The PDK used here is IHP SG13G2 with a modified .lib file: the timing, capacitance and power values were changed, while the .lef, .gds and wire RC files are unchanged. All results below are for the modified .lib, and differ from what the original PDK gives.

--- config.mk ---
export PLATFORM = ihp-sg13g2
export DESIGN_NAME = acc_ctrl
export DESIGN_NICKNAME = d
export VERILOG_FILES = /design/src/rtl/acc_ctrl_pkg.sv /design/src/rtl/acc_ctrl_cnt.sv /design/src/rtl/acc_ctrl.sv
export SDC_FILE = /design/constraint.sdc
export NUM_CORES = 1
export LEC_CHECK = 0
export ABC_AREA = 1
export BUFFER_PORTS_ARGS = -buffer_cell sg13g2_buf_2
export CORE_MARGIN = 18
export CORE_UTILIZATION = 40
export CTS_CLUSTER_SIZE = 7
export DETAILED_ROUTE_END_ITERATION = 6
export GPL_TIMING_DRIVEN = 0
export LIB_FILES = /design/modified/sg13g2_stdcell_typ_1p20V_25C.lib
export PLACE_DENSITY = 0.66
export SYNTH_ARGS = -nofsm -noshare
export SYNTH_HDL_FRONTEND = slang
export SYNTH_SLANG_ARGS = --single-unit
--- constraint.sdc ---
create_clock -name pclk -period 1.3 [get_ports pclk]
set_input_delay 0.065 -clock pclk [delete_from_list [all_inputs] [get_ports pclk]]
set_output_delay 0.065 -clock pclk [all_outputs]
set_load 0.02 [all_outputs]
--- src/rtl/acc_ctrl_pkg.sv ---
// Shared definitions for the accumulator controller: parameter defaults
// and the controller state encoding.
package acc_ctrl_pkg;

    localparam int DATA_W_DEF = 5;
    localparam int LEN_W_DEF  = 4;

    typedef enum logic [2:0] {
        ST_IDLE   = 3'd0,
        ST_CLEAR  = 3'd1,
        ST_ACCUM  = 3'd2,
        ST_SETTLE = 3'd3,
        ST_DONE   = 3'd4
    } state_t;

endpackage

--- src/rtl/acc_ctrl_cnt.sv ---
// Operand counter for one accumulation job. Cleared when a job is accepted,
// advanced on every operand transfer. tc flags that the next transfer is the
// last one of the job (count == len-1).
module acc_ctrl_cnt
    import acc_ctrl_pkg::*;
#(
    parameter int LEN_W = LEN_W_DEF
) (
    input  logic             pclk,
    input  logic             reset_n,
    input  logic             clr,
    input  logic             inc,
    input  logic [LEN_W-1:0] len,
    output logic             tc
);

    logic [LEN_W-1:0] count_r;

    // Operand count register: cleared at job start, incremented per transfer.
    always_ff @(posedge pclk or negedge reset_n) begin
        if (!reset_n) begin
            count_r <= '0;
        end else if (clr) begin
            count_r <= '0;
        end else if (inc) begin
            count_r <= count_r + LEN_W'(1);
        end else begin
            count_r <= count_r;
        end
    end

    // Compare in LEN_W+1 bits so count+1 never wraps onto a small len.
    assign tc = (({1'b0, count_r} + (LEN_W + 1)'(1)) == {1'b0, len});

endmodule

--- src/rtl/acc_ctrl.sv ---
// Accumulator controller. Sequences an external registered accumulator
// through clear / accumulate / settle for a job of len operands, tracks
// modulo wrap, and presents the final sum with a one-cycle done pulse.
module acc_ctrl
    import acc_ctrl_pkg::*;
#(
    parameter int DATA_W = DATA_W_DEF,
    parameter int LEN_W  = LEN_W_DEF
) (
    input  logic              pclk,
    input  logic              reset_n,
    input  logic              start,
    input  logic [LEN_W-1:0]  len,
    input  logic              abort,
    input  logic              op_valid,
    input  logic [DATA_W-1:0] op_data,
    output logic              op_ready,
    output logic [DATA_W-1:0] acc_in,
    output logic              acc_clr,
    output logic              acc_ce,
    input  logic [DATA_W-1:0] acc_out,
    output logic              busy,
    output logic              done,
    output logic [DATA_W-1:0] result,
    output logic              ovf
);

    state_t             state_r;
    state_t             state_nxt_s;
    logic [LEN_W-1:0]   len_r;
    logic               ovf_acc_r;
    logic [DATA_W-1:0]  result_r;
    logic               ovf_r;
    logic               start_acc_s;
    logic               xfer_s;
    logic               tc_s;
    logic               carry_s;

    assign start_acc_s = (state_r == ST_IDLE) && start;
    assign xfer_s      = (state_r == ST_ACCUM) && op_valid;
    // Unsigned wrap detection on the DATA_W+1-bit sum of current total and operand.
    assign carry_s     = (({1'b0, acc_out} + {1'b0, op_data}) >= {1'b1, {DATA_W{1'b0}}});

    acc_ctrl_cnt #(
        .LEN_W (LEN_W)
    ) u_cnt (
        .pclk    (pclk),
        .reset_n (reset_n),
        .clr     (start_acc_s),
        .inc     (xfer_s),
        .len     (len_r),
        .tc      (tc_s)
    );

    // State register.
    always_ff @(posedge pclk or negedge reset_n) begin
        if (!reset_n) begin
            state_r <= ST_IDLE;
        end else begin
            state_r <= state_nxt_s;
        end
    end

    // Next-state logic; abort outside IDLE overrides every other transition.
    always_comb begin
        state_nxt_s = state_r;
        if ((state_r != ST_IDLE) && abort) begin
            state_nxt_s = ST_IDLE;
        end else begin
            case (state_r)
                ST_IDLE: begin
                    if (start) begin
                        state_nxt_s = ST_CLEAR;
                    end else begin
                        state_nxt_s = ST_IDLE;
                    end
                end
                ST_CLEAR: begin
                    if (len_r == '0) begin
                        state_nxt_s = ST_SETTLE;
                    end else begin
                        state_nxt_s = ST_ACCUM;
                    end
                end
                ST_ACCUM: begin
                    if (xfer_s && tc_s) begin
                        state_nxt_s = ST_SETTLE;
                    end else begin
                        state_nxt_s = ST_ACCUM;
                    end
                end
                ST_SETTLE: state_nxt_s = ST_DONE;
                ST_DONE:   state_nxt_s = ST_IDLE;
                default:   state_nxt_s = ST_IDLE;
            endcase
        end
    end

    // Output decode; acc_in/acc_ce follow the handshake in the same cycle.
    always_comb begin
        op_ready = 1'b0;
        acc_clr  = 1'b0;
        acc_ce   = 1'b0;
        acc_in   = '0;
        busy     = (state_r != ST_IDLE);
        done     = (state_r == ST_DONE);
        case (state_r)
            ST_CLEAR: acc_clr = 1'b1;
            ST_ACCUM: begin
                op_ready = 1'b1;
                if (op_valid) begin
                    acc_ce = 1'b1;
                    acc_in = op_data;
                end else begin
                    acc_ce = 1'b0;
                    acc_in = '0;
                end
            end
            default: begin
                op_ready = 1'b0;
                acc_clr  = 1'b0;
            end
        endcase
    end

    // Job length capture when a new job is accepted.
    always_ff @(posedge pclk or negedge reset_n) begin
        if (!reset_n) begin
            len_r <= '0;
        end else if (start_acc_s) begin
            len_r <= len;
        end else begin
            len_r <= len_r;
        end
    end

    // Sticky wrap flag for the job in progress.
    always_ff @(posedge pclk or negedge reset_n) begin
        if (!reset_n) begin
            ovf_acc_r <= 1'b0;
        end else if (start_acc_s) begin
            ovf_acc_r <= 1'b0;
        end else if (xfer_s && carry_s) begin
            ovf_acc_r <= 1'b1;
        end else begin
            ovf_acc_r <= ovf_acc_r;
        end
    end

    // Result/ovf capture on entry to DONE so they are valid alongside done;
    // an abort during SETTLE leaves the previous job's values in place.
    always_ff @(posedge pclk or negedge reset_n) begin
        if (!reset_n) begin
            result_r <= '0;
            ovf_r    <= 1'b0;
        end else if ((state_r == ST_SETTLE) && !abort) begin
            result_r <= acc_out;
            ovf_r    <= ovf_acc_r;
        end else begin
            result_r <= result_r;
            ovf_r    <= ovf_r;
        end
    end

    assign result = result_r;
    assign ovf    = ovf_r;

endmodule
--- ihp-sg13g2_excerpts/config.mk ---
# Excerpt of ihp-sg13g2/config.mk
# The design's config.mk overrides what is set with ?=.
export DONT_USE_CELLS += \
sg13g2_lgcp_1 \
sg13g2_sighold \
sg13g2_slgcp_1 \
sg13g2_dfrbp_2
export IO_PLACER_V ?= Metal2
export IO_PLACER_H ?= Metal3
export MIN_ROUTING_LAYER    ?= Metal2
export MAX_ROUTING_LAYER    ?= Metal5
--- ihp-sg13g2_excerpts/tech.lef ---
# Excerpt of ihp-sg13g2/lef/sg13g2_tech.lef
LAYER Metal1
  TYPE ROUTING ;
  DIRECTION HORIZONTAL ;
  PITCH 0.42 ;
  WIDTH 0.16 ;
END Metal1
LAYER Metal2
  TYPE ROUTING ;
  DIRECTION VERTICAL ;
  PITCH 0.48 ;
  WIDTH 0.20 ;
END Metal2
LAYER Metal3
  TYPE ROUTING ;
  DIRECTION HORIZONTAL ;
  PITCH 0.42 ;
  WIDTH 0.20 ;
END Metal3
LAYER Metal4
  TYPE ROUTING ;
  DIRECTION VERTICAL ;
  PITCH 0.48 ;
  WIDTH 0.20 ;
END Metal4
LAYER Metal5
  TYPE ROUTING ;
  DIRECTION HORIZONTAL ;
  PITCH 0.42 ;
  WIDTH 0.20 ;
END Metal5
# Excerpt of ihp-sg13g2/lef/sg13g2_stdcell.lef
SITE CoreSite
  CLASS CORE ;
  SIZE 0.48 BY 3.78 ;
END CoreSite
--- ihp-sg13g2_excerpts/setRC.tcl ---
# Excerpt of ihp-sg13g2/setRC.tcl
# kohm/um and pF/um, for estimates until the routed wires are extracted.
set_layer_rc -layer Metal2 -resistance 2.53519E-03 -capacitance 1.69121E-04
set_layer_rc -layer Metal3 -resistance 1.54329E-03 -capacitance 1.82832E-04
set_layer_rc -layer Metal4 -resistance 6.31424E-04 -capacitance 1.66454E-04
set_layer_rc -layer Metal5 -resistance 6.84051E-04 -capacitance 8.57431E-05
set_wire_rc -signal -resistance 2.07259E-03 -capacitance 1.73072E-04
set_wire_rc -clock -resistance 2.48603E-03 -capacitance 1.44812E-04
--- ihp-sg13g2_excerpts/modified/cells.lib ---
/* modified .lib (not the original values) */
/* Excerpt of the modified library that the flow read. It holds, for a selection of cell families,
   the type with the most total area after synthesis of the first run. Some cells of the worst setup
   path after layout of the first run are included. Delay tables are given for some arcs of that
   path, cut to the rows and columns near its slews and loads. Further tables are examples, with
   their first few index points only. Everything else is left out. */
/* /design/modified/sg13g2_stdcell_typ_1p20V_25C.lib (modified) */
library (sg13g2_stdcell_typ_1p20V_25C) {
  delay_model : table_lookup;
  capacitive_load_unit (1,pf);
  leakage_power_unit : "1pW";
  time_unit : "1ns";
  voltage_unit : "1V";
  input_threshold_pct_fall : 50;
  input_threshold_pct_rise : 50;
  nom_voltage : 1.2;
  output_threshold_pct_fall : 50;
  output_threshold_pct_rise : 50;
  slew_lower_threshold_pct_fall : 20;
  slew_lower_threshold_pct_rise : 20;
  slew_upper_threshold_pct_fall : 80;
  slew_upper_threshold_pct_rise : 80;
  power_lut_template (POWER_7x7ds1) {
    variable_1 : input_transition_time;
    variable_2 : total_output_net_capacitance;
  }
  lu_table_template (TIMING_DELAY_7x7ds1) {
    variable_1 : input_net_transition;
    variable_2 : total_output_net_capacitance;
  }
  power_lut_template (passive_POWER_7x1ds1) {
    variable_1 : input_transition_time;
  }
  cell (sg13g2_a21oi_1) {
    area : 9.072;
    cell_leakage_power : 56.0937;
    pin (Y) {
      direction : "output";
      function : "!((A1*A2)+B1)";
      timing () {
        related_pin : "A1";
        timing_sense : negative_unate;
        timing_type : combinational;
        cell_rise (TIMING_DELAY_7x7ds1) {
          index_1 ("0.0186, 0.0966, 0.174");
          index_2 ("0.001, 0.0234");
          values ( \
            "0.0623906, 0.237675", \
            "0.0966216, 0.280845", \
            "0.11536, 0.317141" \
          );
        }
      }
    }
    pin (A1) {
      direction : "input";
      capacitance : 0.00364684;
    }
    pin (A2) {
      direction : "input";
      capacitance : 0.00368988;
    }
    pin (B1) {
      direction : "input";
      capacitance : 0.00348273;
    }
  }
  cell (sg13g2_buf_2) {
    area : 9.072;
    cell_leakage_power : 101.665;
    pin (X) {
      direction : "output";
      function : "A";
      timing () {
        related_pin : "A";
        timing_sense : positive_unate;
        timing_type : combinational;
        cell_rise (TIMING_DELAY_7x7ds1) {
          index_1 ("0.0186, 0.0966, 0.174");
          index_2 ("0.001, 0.0468");
          values ( \
            "0.0622358, 0.140084", \
            "0.103794, 0.182843", \
            "0.130684, 0.211376" \
          );
        }
      }
    }
    pin (A) {
      direction : "input";
      capacitance : 0.00335265;
    }
  }
  cell (sg13g2_buf_4) {
    area : 14.5152;
    pin (X) {
      direction : "output";
      function : "A";
      timing () {
        related_pin : "A";
        timing_sense : positive_unate;
        timing_type : combinational;
        cell_fall (TIMING_DELAY_7x7ds1) {
          index_1 ("0.0186, 0.0966, 0.174");
          index_2 ("0.001, 0.0936");
          values ( \
            "0.0693135, 0.140577", \
            "0.110828, 0.183211", \
            "0.138223, 0.212921" \
          );
        }
      }
    }
    pin (A) {
      direction : "input";
      capacitance : 0.00473875;
    }
  }
  cell (sg13g2_dfrbpq_1) {
    area : 48.9888;
    cell_leakage_power : 474.78;
    pin (Q) {
      direction : "output";
      function : "IQ";
      timing () {
        related_pin : "CLK";
        timing_sense : non_unate;
        timing_type : rising_edge;
        cell_rise (TIMING_DELAY_7x7ds1) {
          index_1 ("0.0186, 0.0966");
          index_2 ("0.001, 0.0234, 0.039");
          values ( \
            "0.156312, 0.221556, 0.264872", \
            "0.193883, 0.259702, 0.303134" \
          );
        }
      }
    }
    pin (CLK) {
      direction : "input";
      capacitance : 0.0026312;
      internal_power () {
        rise_power (passive_POWER_7x1ds1) {
          index_1 ("0.0186, 0.0966, 0.174");
          values ( \
            "0.0106049, 0.0102341, 0.0102594" \
          );
        }
      }
    }
    pin (D) {
      direction : "input";
      capacitance : 0.00134864;
    }
    pin (RESET_B) {
      direction : "input";
      capacitance : 0.00483233;
    }
    ff (IQ,IQN) {
      clear : "RESET_B'";
      clocked_on : "CLK";
      next_state : "D";
    }
  }
  cell (sg13g2_inv_1) {
    area : 5.4432;
    cell_leakage_power : 56.7029;
    pin (Y) {
      direction : "output";
      function : "!(A)";
    }
    pin (A) {
      direction : "input";
      capacitance : 0.00289612;
    }
  }
  cell (sg13g2_inv_4) {
    area : 10.8864;
    pin (Y) {
      direction : "output";
      function : "!(A)";
      timing () {
        related_pin : "A";
        timing_sense : negative_unate;
        timing_type : combinational;
        cell_fall (TIMING_DELAY_7x7ds1) {
          index_1 ("0.0186, 0.0966, 0.174, 0.3294");
          index_2 ("0.001, 0.0936");
          values ( \
            "0.0177284, 0.0786046", \
            "0.0348585, 0.128268", \
            "0.043528, 0.165273", \
            "0.0543417, 0.220676" \
          );
        }
      }
    }
    pin (A) {
      direction : "input";
      capacitance : 0.0113333;
    }
  }
  cell (sg13g2_mux2_1) {
    area : 18.144;
    cell_leakage_power : 162.584;
    pin (X) {
      direction : "output";
      function : "(!S*A0)+(S*A1)";
      timing () {
        related_pin : "A0";
        timing_sense : positive_unate;
        timing_type : combinational;
        cell_rise (TIMING_DELAY_7x7ds1) {
          index_1 ("0.0186, 0.0966");
          index_2 ("0.001, 0.0234");
          values ( \
            "0.0676534, 0.128128", \
            "0.0980647, 0.158824" \
          );
        }
      }
      internal_power () {
        related_pin : "S";
        rise_power (POWER_7x7ds1) {
          index_1 ("0.0186, 0.0966");
          index_2 ("0.001, 0.0234");
          values ( \
            "0.0117998, 0.0122946", \
            "0.0116811, 0.0121507" \
          );
        }
      }
    }
    pin (A0) {
      direction : "input";
      capacitance : 0.00361472;
    }
    pin (A1) {
      direction : "input";
      capacitance : 0.00374999;
    }
    pin (S) {
      direction : "input";
      capacitance : 0.0065654;
    }
  }
  cell (sg13g2_nand2_1) {
    area : 7.2576;
    cell_leakage_power : 40.6228;
    pin (Y) {
      direction : "output";
      function : "!(A*B)";
    }
    pin (A) {
      direction : "input";
      capacitance : 0.00369399;
    }
    pin (B) {
      direction : "input";
      capacitance : 0.00381199;
    }
  }
  cell (sg13g2_nand2_2) {
    area : 10.8864;
    pin (Y) {
      direction : "output";
      function : "!(A*B)";
      timing () {
        related_pin : "A";
        timing_sense : negative_unate;
        timing_type : combinational;
        cell_fall (TIMING_DELAY_7x7ds1) {
          index_1 ("0.0186, 0.0966, 0.174, 0.3294");
          index_2 ("0.001, 0.0468");
          values ( \
            "0.0316453, 0.146475", \
            "0.0554772, 0.193669", \
            "0.0689237, 0.234661", \
            "0.0870225, 0.299155" \
          );
        }
      }
    }
    pin (A) {
      direction : "input";
      capacitance : 0.00715727;
    }
    pin (B) {
      direction : "input";
      capacitance : 0.00731281;
    }
  }
  cell (sg13g2_nor2_1) {
    area : 7.2576;
    cell_leakage_power : 44.7787;
    pin (Y) {
      direction : "output";
      function : "!(A+B)";
    }
    pin (A) {
      direction : "input";
      capacitance : 0.003588;
    }
    pin (B) {
      direction : "input";
      capacitance : 0.00344449;
    }
  }
  cell (sg13g2_nor3_2) {
    area : 16.3296;
    pin (Y) {
      direction : "output";
      function : "!(A+B+C)";
      timing () {
        related_pin : "C";
        timing_sense : negative_unate;
        timing_type : combinational;
        cell_rise (TIMING_DELAY_7x7ds1) {
          index_1 ("0.0186, 0.0966, 0.174");
          index_2 ("0.001, 0.0468");
          values ( \
            "0.0486128, 0.266202", \
            "0.0730038, 0.296981", \
            "0.0879807, 0.32912" \
          );
        }
      }
    }
    pin (A) {
      direction : "input";
      capacitance : 0.00679643;
    }
    pin (B) {
      direction : "input";
      capacitance : 0.00678712;
    }
    pin (C) {
      direction : "input";
      capacitance : 0.00657478;
    }
  }
  cell (sg13g2_o21ai_1) {
    area : 9.072;
    cell_leakage_power : 111.443;
    pin (Y) {
      direction : "output";
      function : "!((A1+A2)*B1)";
      timing () {
        related_pin : "A1";
        timing_sense : negative_unate;
        timing_type : combinational;
        cell_rise (TIMING_DELAY_7x7ds1) {
          index_1 ("0.0186, 0.0966, 0.174");
          index_2 ("0.001, 0.0234, 0.039");
          values ( \
            "0.0554784, 0.18561, 0.274717", \
            "0.0791391, 0.212507, 0.301848", \
            "0.0945237, 0.235525, 0.325193" \
          );
        }
      }
      internal_power () {
        related_pin : "B1";
        rise_power (POWER_7x7ds1) {
          index_1 ("0.0186, 0.0966");
          index_2 ("0.001, 0.0234, 0.039");
          values ( \
            "0.00191602, 0.00249704, 0.00248842", \
            "0.0017425, 0.00223001, 0.0022741" \
          );
        }
      }
    }
    pin (A1) {
      direction : "input";
      capacitance : 0.0034727;
    }
    pin (A2) {
      direction : "input";
      capacitance : 0.00344082;
    }
    pin (B1) {
      direction : "input";
      capacitance : 0.00330592;
    }
  }
  cell (sg13g2_xnor2_1) {
    area : 14.5152;
    cell_leakage_power : 153.866;
    pin (Y) {
      direction : "output";
      function : "!(A^B)";
      timing () {
        related_pin : "A";
        timing_sense : non_unate;
        timing_type : combinational;
        cell_rise (TIMING_DELAY_7x7ds1) {
          index_1 ("0.0186, 0.0966, 0.174");
          index_2 ("0.001, 0.0234");
          values ( \
            "0.0603797, 0.206921", \
            "0.090951, 0.242627", \
            "0.109942, 0.273467" \
          );
        }
      }
    }
    pin (A) {
      direction : "input";
      capacitance : 0.00573423;
    }
    pin (B) {
      direction : "input";
      capacitance : 0.00519008;
    }
  }
}
# results with the modified .lib
Cells and area after synthesis of the first run, for the excerpt's cell types:

Instances and area
* dfrbpq_1: count 18, area of all instances 881.8 um^2
* mux2_1: count 7, area of all instances 127.0 um^2
* o21ai_1: count 11, area of all instances 99.8 um^2
* nor2_1: count 11, area of all instances 79.8 um^2
* inv_1: count 11, area of all instances 59.9 um^2
* nand2_1: count 8, area of all instances 58.1 um^2
* xnor2_1: count 4, area of all instances 58.1 um^2
* nand2_2: count 4, area of all instances 43.5 um^2
* nor3_2: count 2, area of all instances 32.7 um^2
* inv_4: count 2, area of all instances 21.8 um^2
* a21oi_1: count 2, area of all instances 18.1 um^2
* buf_2: count 1, area of all instances 9.1 um^2
* other types (10): count 24, area of all instances 248.5 um^2
* total: count 105, area of all instances 1738.2 um^2

Slew, load and delay along the final worst setup path of the first run:

Loads are pin plus wire capacitance. Wire resistance can move a delay away from a plain table lookup.

* path kind: reg2out
* clock arrival at the launching flip-flop: 0.2128 ns

Arc by arc
* dfrbpq_1: pins CLK -> Q, edge in and out rise -> rise, input wire delay 0.0000 ns, slew at the input 0.0559 ns, fanout 4, load capacitance 0.0299 pF, cell delay 0.2575 ns
* inv_4: pins A -> Y, edge in and out rise -> fall, input wire delay 0.0004 ns, slew at the input 0.1268 ns, fanout 2, load capacitance 0.0109 pF, cell delay 0.0494 ns
* nor3_2: pins C -> Y, edge in and out fall -> rise, input wire delay 0.0001 ns, slew at the input 0.0338 ns, fanout 2, load capacitance 0.0144 pF, cell delay 0.1174 ns
* nand2_2: pins A -> Y, edge in and out rise -> fall, input wire delay 0.0001 ns, slew at the input 0.1314 ns, fanout 3, load capacitance 0.0137 pF, cell delay 0.1033 ns
* buf_4: pins A -> X, edge in and out fall -> fall, input wire delay 0.0001 ns, slew at the input 0.0778 ns, fanout 8, load capacitance 0.0552 pF, cell delay 0.1427 ns
* nor2_1: pins B -> Y, edge in and out fall -> rise, input wire delay 0.0004 ns, slew at the input 0.0629 ns, fanout 1, load capacitance 0.0060 pF, cell delay 0.0837 ns
* buf_2: pins A -> X, edge in and out rise -> rise, input wire delay 0.0001 ns, slew at the input 0.0763 ns, fanout 1, load capacitance 0.0242 pF, cell delay 0.1326 ns

* arrival time: 1.1010 ns
* required time: 1.2350 ns
* slack: 0.1340 ns

# results with the modified .lib
==> results.json, run 1 <==
{
  "min_period_over_period_pct": 89.7,
  "setup_viol": 0,
  "fin_cells": 152,
  "clk_root_buffer_cell": "buf_2",
  "synth_comb_area_leader": "simple AND/OR/NAND/NOR gates",
  "worstPathArrival_ns": 1.10,
  "hp-class": "input port to flop",
  "num_antenna_cells": 0,
  "nNetsFinal": 171,
  "drcViolationCount": 0,
  "hold_viol_final": 0,
  "combinationalPowerShare_pct": 35.0,
  "slew_violations": 0,
  "cts.sinks": 18,
  "fin_worst_skew_ns": 0.00423,
  "die_w_microns": 102,
  "gr-usage-all-layers_pct": 5.07,
  "crit_slowest_cell": "dfrbpq_1",
  "die_y_microns": 102,
  "postCtsSetupRepairBufs": 0,
  "syn-mean-instance-area_sq_um": 16.6,
  "vias": 863,
  "outcome": "finished clean",
  "final.fill_count": 250,
  "final_common_cell": "buf_2",
  "max_freq_mhz": 858,
  "synthCells": 105,
  "cp-end-kind": "output pin",
  "p_per_area_mw_per_mm2": 972,
  "dp_hpwl_microns": 2960,
  "synth_compound_area_share_pct": 8.98,
  "place_inst": 143,
  "drt-total-wl_microns": 3550,
  "synth_xor_area_share_pct": 4.18,
  "taps": 0,
  "htreeDepth": 2,
  "whs_path_depth": 2,
  "dieArea_sq_mm": 0.0104,
  "rsz0062_at_grt": "false",
  "rows": 17,
  "drt.antenna.violating_nets": 0,
  "routedWlPerCell_microns": 23.3,
  "first_pass_iters": 4,
  "core_sq_mm": 0.00419,
  "cp.required_ns": 1.24,
  "synth_area_sq_mm": 0.00174,
  "clockPowerShare_pct": 12.7,
  "worst-slew-pin-transition_ns": 0.245,
  "path_buf_inv": 3,
  "finalCriticalPeriod_ns": 1.17,
  "synth_mux_area_share_pct": 7.31,
  "crit_path_start_kind": "flop",
  "globalplace.congestion": 0.571,
  "final_cell_mix": "buf_2 (40), dfrbpq_1 (18), inv_1 (11), nor2_1 (11), o21ai_1 (11)",
  "grt_max_degree": 9,
  "p_switching_uw": 573,
  "setup_tns_ns": 0,
  "ioPinCount": 35,
  "drv_cap": 0,
  "tritoncts": "built",
  "yosysUniqueCellTypes": 22,
  "routed_via_density": 5.68,
  "crit_type": "flop to output pin",
  "start_util_pct": 41.4,
  "areaGrowthSynthToFinish_pct": 25.2,
  "numPortBuffers": 34,
  "cpPeakStageDelay_ns": 0.26,
  "drv_fanout": 0,
  "grt_pass1_wl_microns": 5640,
  "cts_buffers": 5,
  "r2r_cells": 9,
  "path_max_fanout": 8,
  "ys_ff_latch": 18,
  "synthSimpleGateAreaFrac_pct": 23.6,
  "switching_share_pct": 27.1,
  "cellLeakagePower_uw": 0.0713,
  "clk_pin_slew_ns": 0.06,
  "cts_buffer_depth": 2,
  "max_slew_margin_pct": 90.2,
  "cp_top_family": "buffers and inverters",
  "synth_nets": 124,
  "grt_pass1_vias": 880,
  "yosys_warnings": 1,
  "p_int_uw": 1540,
  "gr-total-overflow": 0,
  "fin_util_pct": 51.9,
  "clk_latency_ns": 0.22,
  "cp.depth": 6,
  "power_frac_seq_pct": 52.3,
  "ir_drop_uv": 3850,
  "cp_cell_sequence": "inv_4 > nor3_2 > nand2_2 > buf_4 > nor2_1 > buf_2",
  "drt_iter0_drc": 61,
  "antenna_found_initial": 0,
  "ys_seq_area_share_pct": 50.7,
  "drive_gt1_share_pct": 36.2
}
cell type report:
class                   count  area (sq um)  share of cell area [%]
inverters                  13          81.6                    3.75
plain buffers               1          9.07                   0.417
repair buffers             40           377                    17.3
multi-input cells          73           766                    35.2
clock buffers               7          59.9                    2.75
flip-flops and latches     18           882                    40.5
synth_stat cells, drive strengths merged:
master | instances | area, sq um
nor4 | 2 | 21.8
nor3 | 8 | 87.1
a21oi | 3 | 32.7
nand2b | 1 | 9.07
mux2 | 7 | 127
nor2b | 7 | 67.1
nor2 | 15 | 123
inv | 13 | 81.6
a22oi | 1 | 10.8
buf | 1 | 9.07
xor2 | 1 | 14.5
xnor2 | 4 | 58.1
o21ai | 11 | 99.8
a21o | 1 | 12.7
dfrbpq | 18 | 882
nand2 | 12 | 102
flip-flops by register name (all words and copies together) (netlist names):
signal / count
result: 5
len_r: 4
u_cnt.count_r: 4
state_r: 3
ovf: 1
ovf_acc_r: 1
worst paths after layout:
path	start	to	slack (ns)
setup / recovery	state_r[1]$_DFF_PN0_	acc_in[2]	0.13
setup reg to reg	state_r[1]$_DFF_PN0_	ovf_acc_r$_DFFE_PN0P_	0.23
hold / removal	len[1]	len_r[1]$_DFFE_PN0P_	0.03
max in group asynchronous	reset_n	result[2]$_DFFE_PN0P_	0.63
hold reg to reg	result[2]$_DFFE_PN0P_	result[2]$_DFFE_PN0P_	0.31
min in group asynchronous	reset_n	u_cnt.count_r[0]$_DFFE_PN0P_	0.06
power groups by stage:
stage          Clock (uW)  Sequential [uW]  Combinational, uW
2_1_floorplan           0             1140                440
3_5_place_dp            0             1120                742
4_1_cts               277             1110                743
5_1_grt               301             1130                802
6_report              269             1100                740
3_3_place_gp            0             1120                720
cells by family (layout without fill, tap and decap cells):
group,Yosys count,count (layout)
flops,18,18
simple gates,45,45
compound gates,16,16
xor+xnor,5,5
mux,7,7
buf+inv,14,61
metal layers:
metal	vias to the layer above	wire length [microns]	track usage (%)
Metal5	-	0	0
Metal4	0	117	0.233
Metal3	22	1680	8.19
Metal2	390	1750	12.5
Metal1	451	-	-
stage by stage:
stage	instance area [sq um]	setup WS [ns]	hold WS, ns	total power, uW
4_1_cts	2150	0.0638	0.0179	2130
3_5_place_dp	2080	0.131	0.238	1860
2_1_floorplan	1740	0.174	0.128	1580
5_1_grt	2180	0.0332	0.00975	2230
6_report	2180	0.134	0.0293	2110
3_3_place_gp	2050	0.220	0.225	1830
what timing repair did:
action	CTS	global route
setup endpoints to repair	1	2
hold buffers	1	1
resized for setup	1	1
endpoints found under the hold margin	1	1
cloned	0	0
Note: power is estimated with default switching activity, not from simulation.
==> inputs of run 2 (changes only) <==
BUFFER_PORTS_ARGS = unset   (was -buffer_cell sg13g2_buf_2)
DONT_BUFFER_PORTS = 1   (was unset)
PLACE_DENSITY = unset   (was 0.66)
# results with the modified .lib
==> results.json, run 2 (synthesis gave the netlist of run 1 again) <==
{
  "tritoncts": "built",
  "drt_iter0_drc": 48,
  "gr-total-overflow": 0,
  "cts.sinks": 18,
  "clk_latency_ns": 0.22,
  "p_switching_uw": 563,
  "drt-total-wl_microns": 3520,
  "first_pass_iters": 4,
  "rsz0062_at_grt": "false",
  "slew_violations": 0,
  "grt_pass1_wl_microns": 5460,
  "clockPowerShare_pct": 13.7,
  "drt.antenna.violating_nets": 0,
  "taps": 0,
  "die_w_microns": 102,
  "p_int_uw": 1450,
  "routedWlPerCell_microns": 26.9,
  "hold_path.startpoint": "acc_out[4]",
  "max_freq_mhz": 836,
  "hold_ws_ns": 0.0986,
  "fin_cells": 131,
  "num_antenna_cells": 0,
  "crit_path_start_kind": "flop",
  "seqCellArea_sq_um": 884,
  "final.fill_count": 247,
  "fin_util_pct": 49.8,
  "drv_fanout": 0,
  "metal4_length_microns": 135,
  "hold_end": "ovf_acc_r$_DFFE_PN0P_",
  "whs_path_depth": 4,
  "cp_cell_sequence": "nor3_2 > nand2_2 > buf_8 > inv_4 > o21ai_1 > a21oi_2 > nor2_1 > nor2_2",
  "fin_worst_skew_ns": 0.00128,
  "clk_root_buffer_cell": "buf_2",
  "multi_input_area_sq_um": 784,
  "wl_metal2_microns": 1890,
  "largest_reg_flops": 5,
  "crit_type": "flop to flop",
  "min_period_over_period_pct": 92.0,
  "core_sq_mm": 0.00419,
  "place_inst": 107,
  "areaGrowthSynthToFinish_pct": 20.3,
  "worstPathArrival_ns": 1.30,
  "worstReg2RegEnd": "ovf_acc_r$_DFFE_PN0P_",
  "hold_viol_final": 0,
  "routed.top_layer": "Metal4",
  "drcViolationCount": 0,
  "drive_gt1_share_pct": 20.6,
  "grt_max_degree": 19,
  "reg2reg_from": "state_r[0]$_DFF_PN0_",
  "final_cell_mix": "dfrbpq_1 (17), dlygate4sd3_1 (13), inv_1 (11), o21ai_1 (11)",
  "routed_via_density": 5.99,
  "numPortBuffers": 0,
  "cpPeakStageDelay_ns": 0.26,
  "htreeDepth": 2,
  "p_per_area_mw_per_mm2": 963,
  "finalCriticalPeriod_ns": 1.20,
  "drv_cap": 0,
  "nNetsFinal": 150,
  "cts_buffer_depth": 2,
  "ioPinCount": 35,
  "die_y_microns": 102,
  "p_total_uw": 2010,
  "worst-slew-pin-transition_ns": 0.416,
  "final_common_cell": "dfrbpq_1",
  "path_max_fanout": 8,
  "dp_hpwl_microns": 2610,
  "r2r_cells": 8,
  "cellLeakagePower_uw": 0.0739,
  "gr-usage-all-layers_pct": 5.00,
  "power_frac_seq_pct": 57.6,
  "ir_drop_uv": 9260,
  "cts_buffers": 5,
  "antenna_found_initial": 0,
  "r2r_setup_slack_ns": 0.10,
  "hp-class": "input port to flop",
  "vias": 785,
  "wl_metal3_microns": 1490,
  "cp-end-kind": "flop",
  "combinationalPowerShare_pct": 28.7,
  "start_util_pct": 41.4,
  "globalplace.congestion": 0.536,
  "crit_slowest_cell": "nor3_2",
  "cp.required_ns": 1.40,
  "outcome": "finished clean",
  "clk_pin_slew_ns": 0.06,
  "max_slew_margin_pct": 83.4,
  "dieArea_sq_mm": 0.0104,
  "rows": 17,
  "switching_share_pct": 28.0,
  "setup_viol": 0,
  "grt_pass1_vias": 811
}
-- run 2: layout make-up --
class	count	area share, %
sequential	18	42.3
inverter	13	3.91
multi-input combinational	73	37.5
timing repair buffer	19	13.0
clock buffer	7	2.86
buffer	1	0.434
-- run 2: what timing repair did --
action | 4_1_cts | 5_1_grt
endpoints found under the hold margin | 29 | 2
endpoints found under the setup margin | 11 | 12
setup buffers | 0 | 1
pin swaps | 1 | 3
gates resized for setup | 7 | 2
cloned | 0 | 0
hold buffers | 12 | 1
-- run 2: worst max path at each step --
| stage | depth (start not counted) | start | to |
|---|---|---|---|
| after floorplan | 8 | state_r[1]$_DFF_PN0_ | ovf_acc_r$_DFFE_PN0P_ |
| after global placement | 6 | state_r[1]$_DFF_PN0_ | u_cnt.count_r[0]$_DFFE_PN0P_ |
| after detailed placement | 7 | state_r[1]$_DFF_PN0_ | u_cnt.count_r[0]$_DFFE_PN0P_ |
| after CTS | 5 | state_r[1]$_DFF_PN0_ | acc_in[0] |
| after global routing | 4 | state_r[0]$_DFF_PN0_ | acc_in[1] |
| final | 8 | state_r[0]$_DFF_PN0_ | ovf_acc_r$_DFFE_PN0P_ |
-- run 2: power groups by stage --
stage                     Combinational, uW  Sequential [uW]  Clock (uW)
after CTS                               563             1160         281
after global placement                  487             1180           0
after floorplan                         440             1140           0
after global routing                    632             1180         305
after detailed placement                505             1180           0
final                                   577             1160         275
-- run 2: through the flow --
| stage | instance area [sq um] | worst slack, ns | setup TNS [ns] |
|---|---|---|---|
| after global routing | 2090 | 0.00150 | 0 |
| final | 2090 | 0.103 | 0 |
| after floorplan | 1740 | 0.174 | 0 |
| after detailed placement | 1750 | -0.0652 | -0.159 |
| after global placement | 1740 | 0.0255 | 0 |
| after CTS | 2030 | 0.00660 | 0 |
-- run 2: layer usage --
layer   vias up  track usage, %
Metal2      352            13.2
Metal3       22            7.57
Metal1      411               -
Metal4        0               0
Metal5        -               0
-- run 2: worst max-delay path: cells and delay by family (launching register included) --
kind | cells | cell delay (ns)
AO/OA/AOI/OAI | 2 | 0.14
AND/OR/NAND/NOR | 4 | 0.51
flip-flops | 1 | 0.23
buffers and inverters | 2 | 0.20
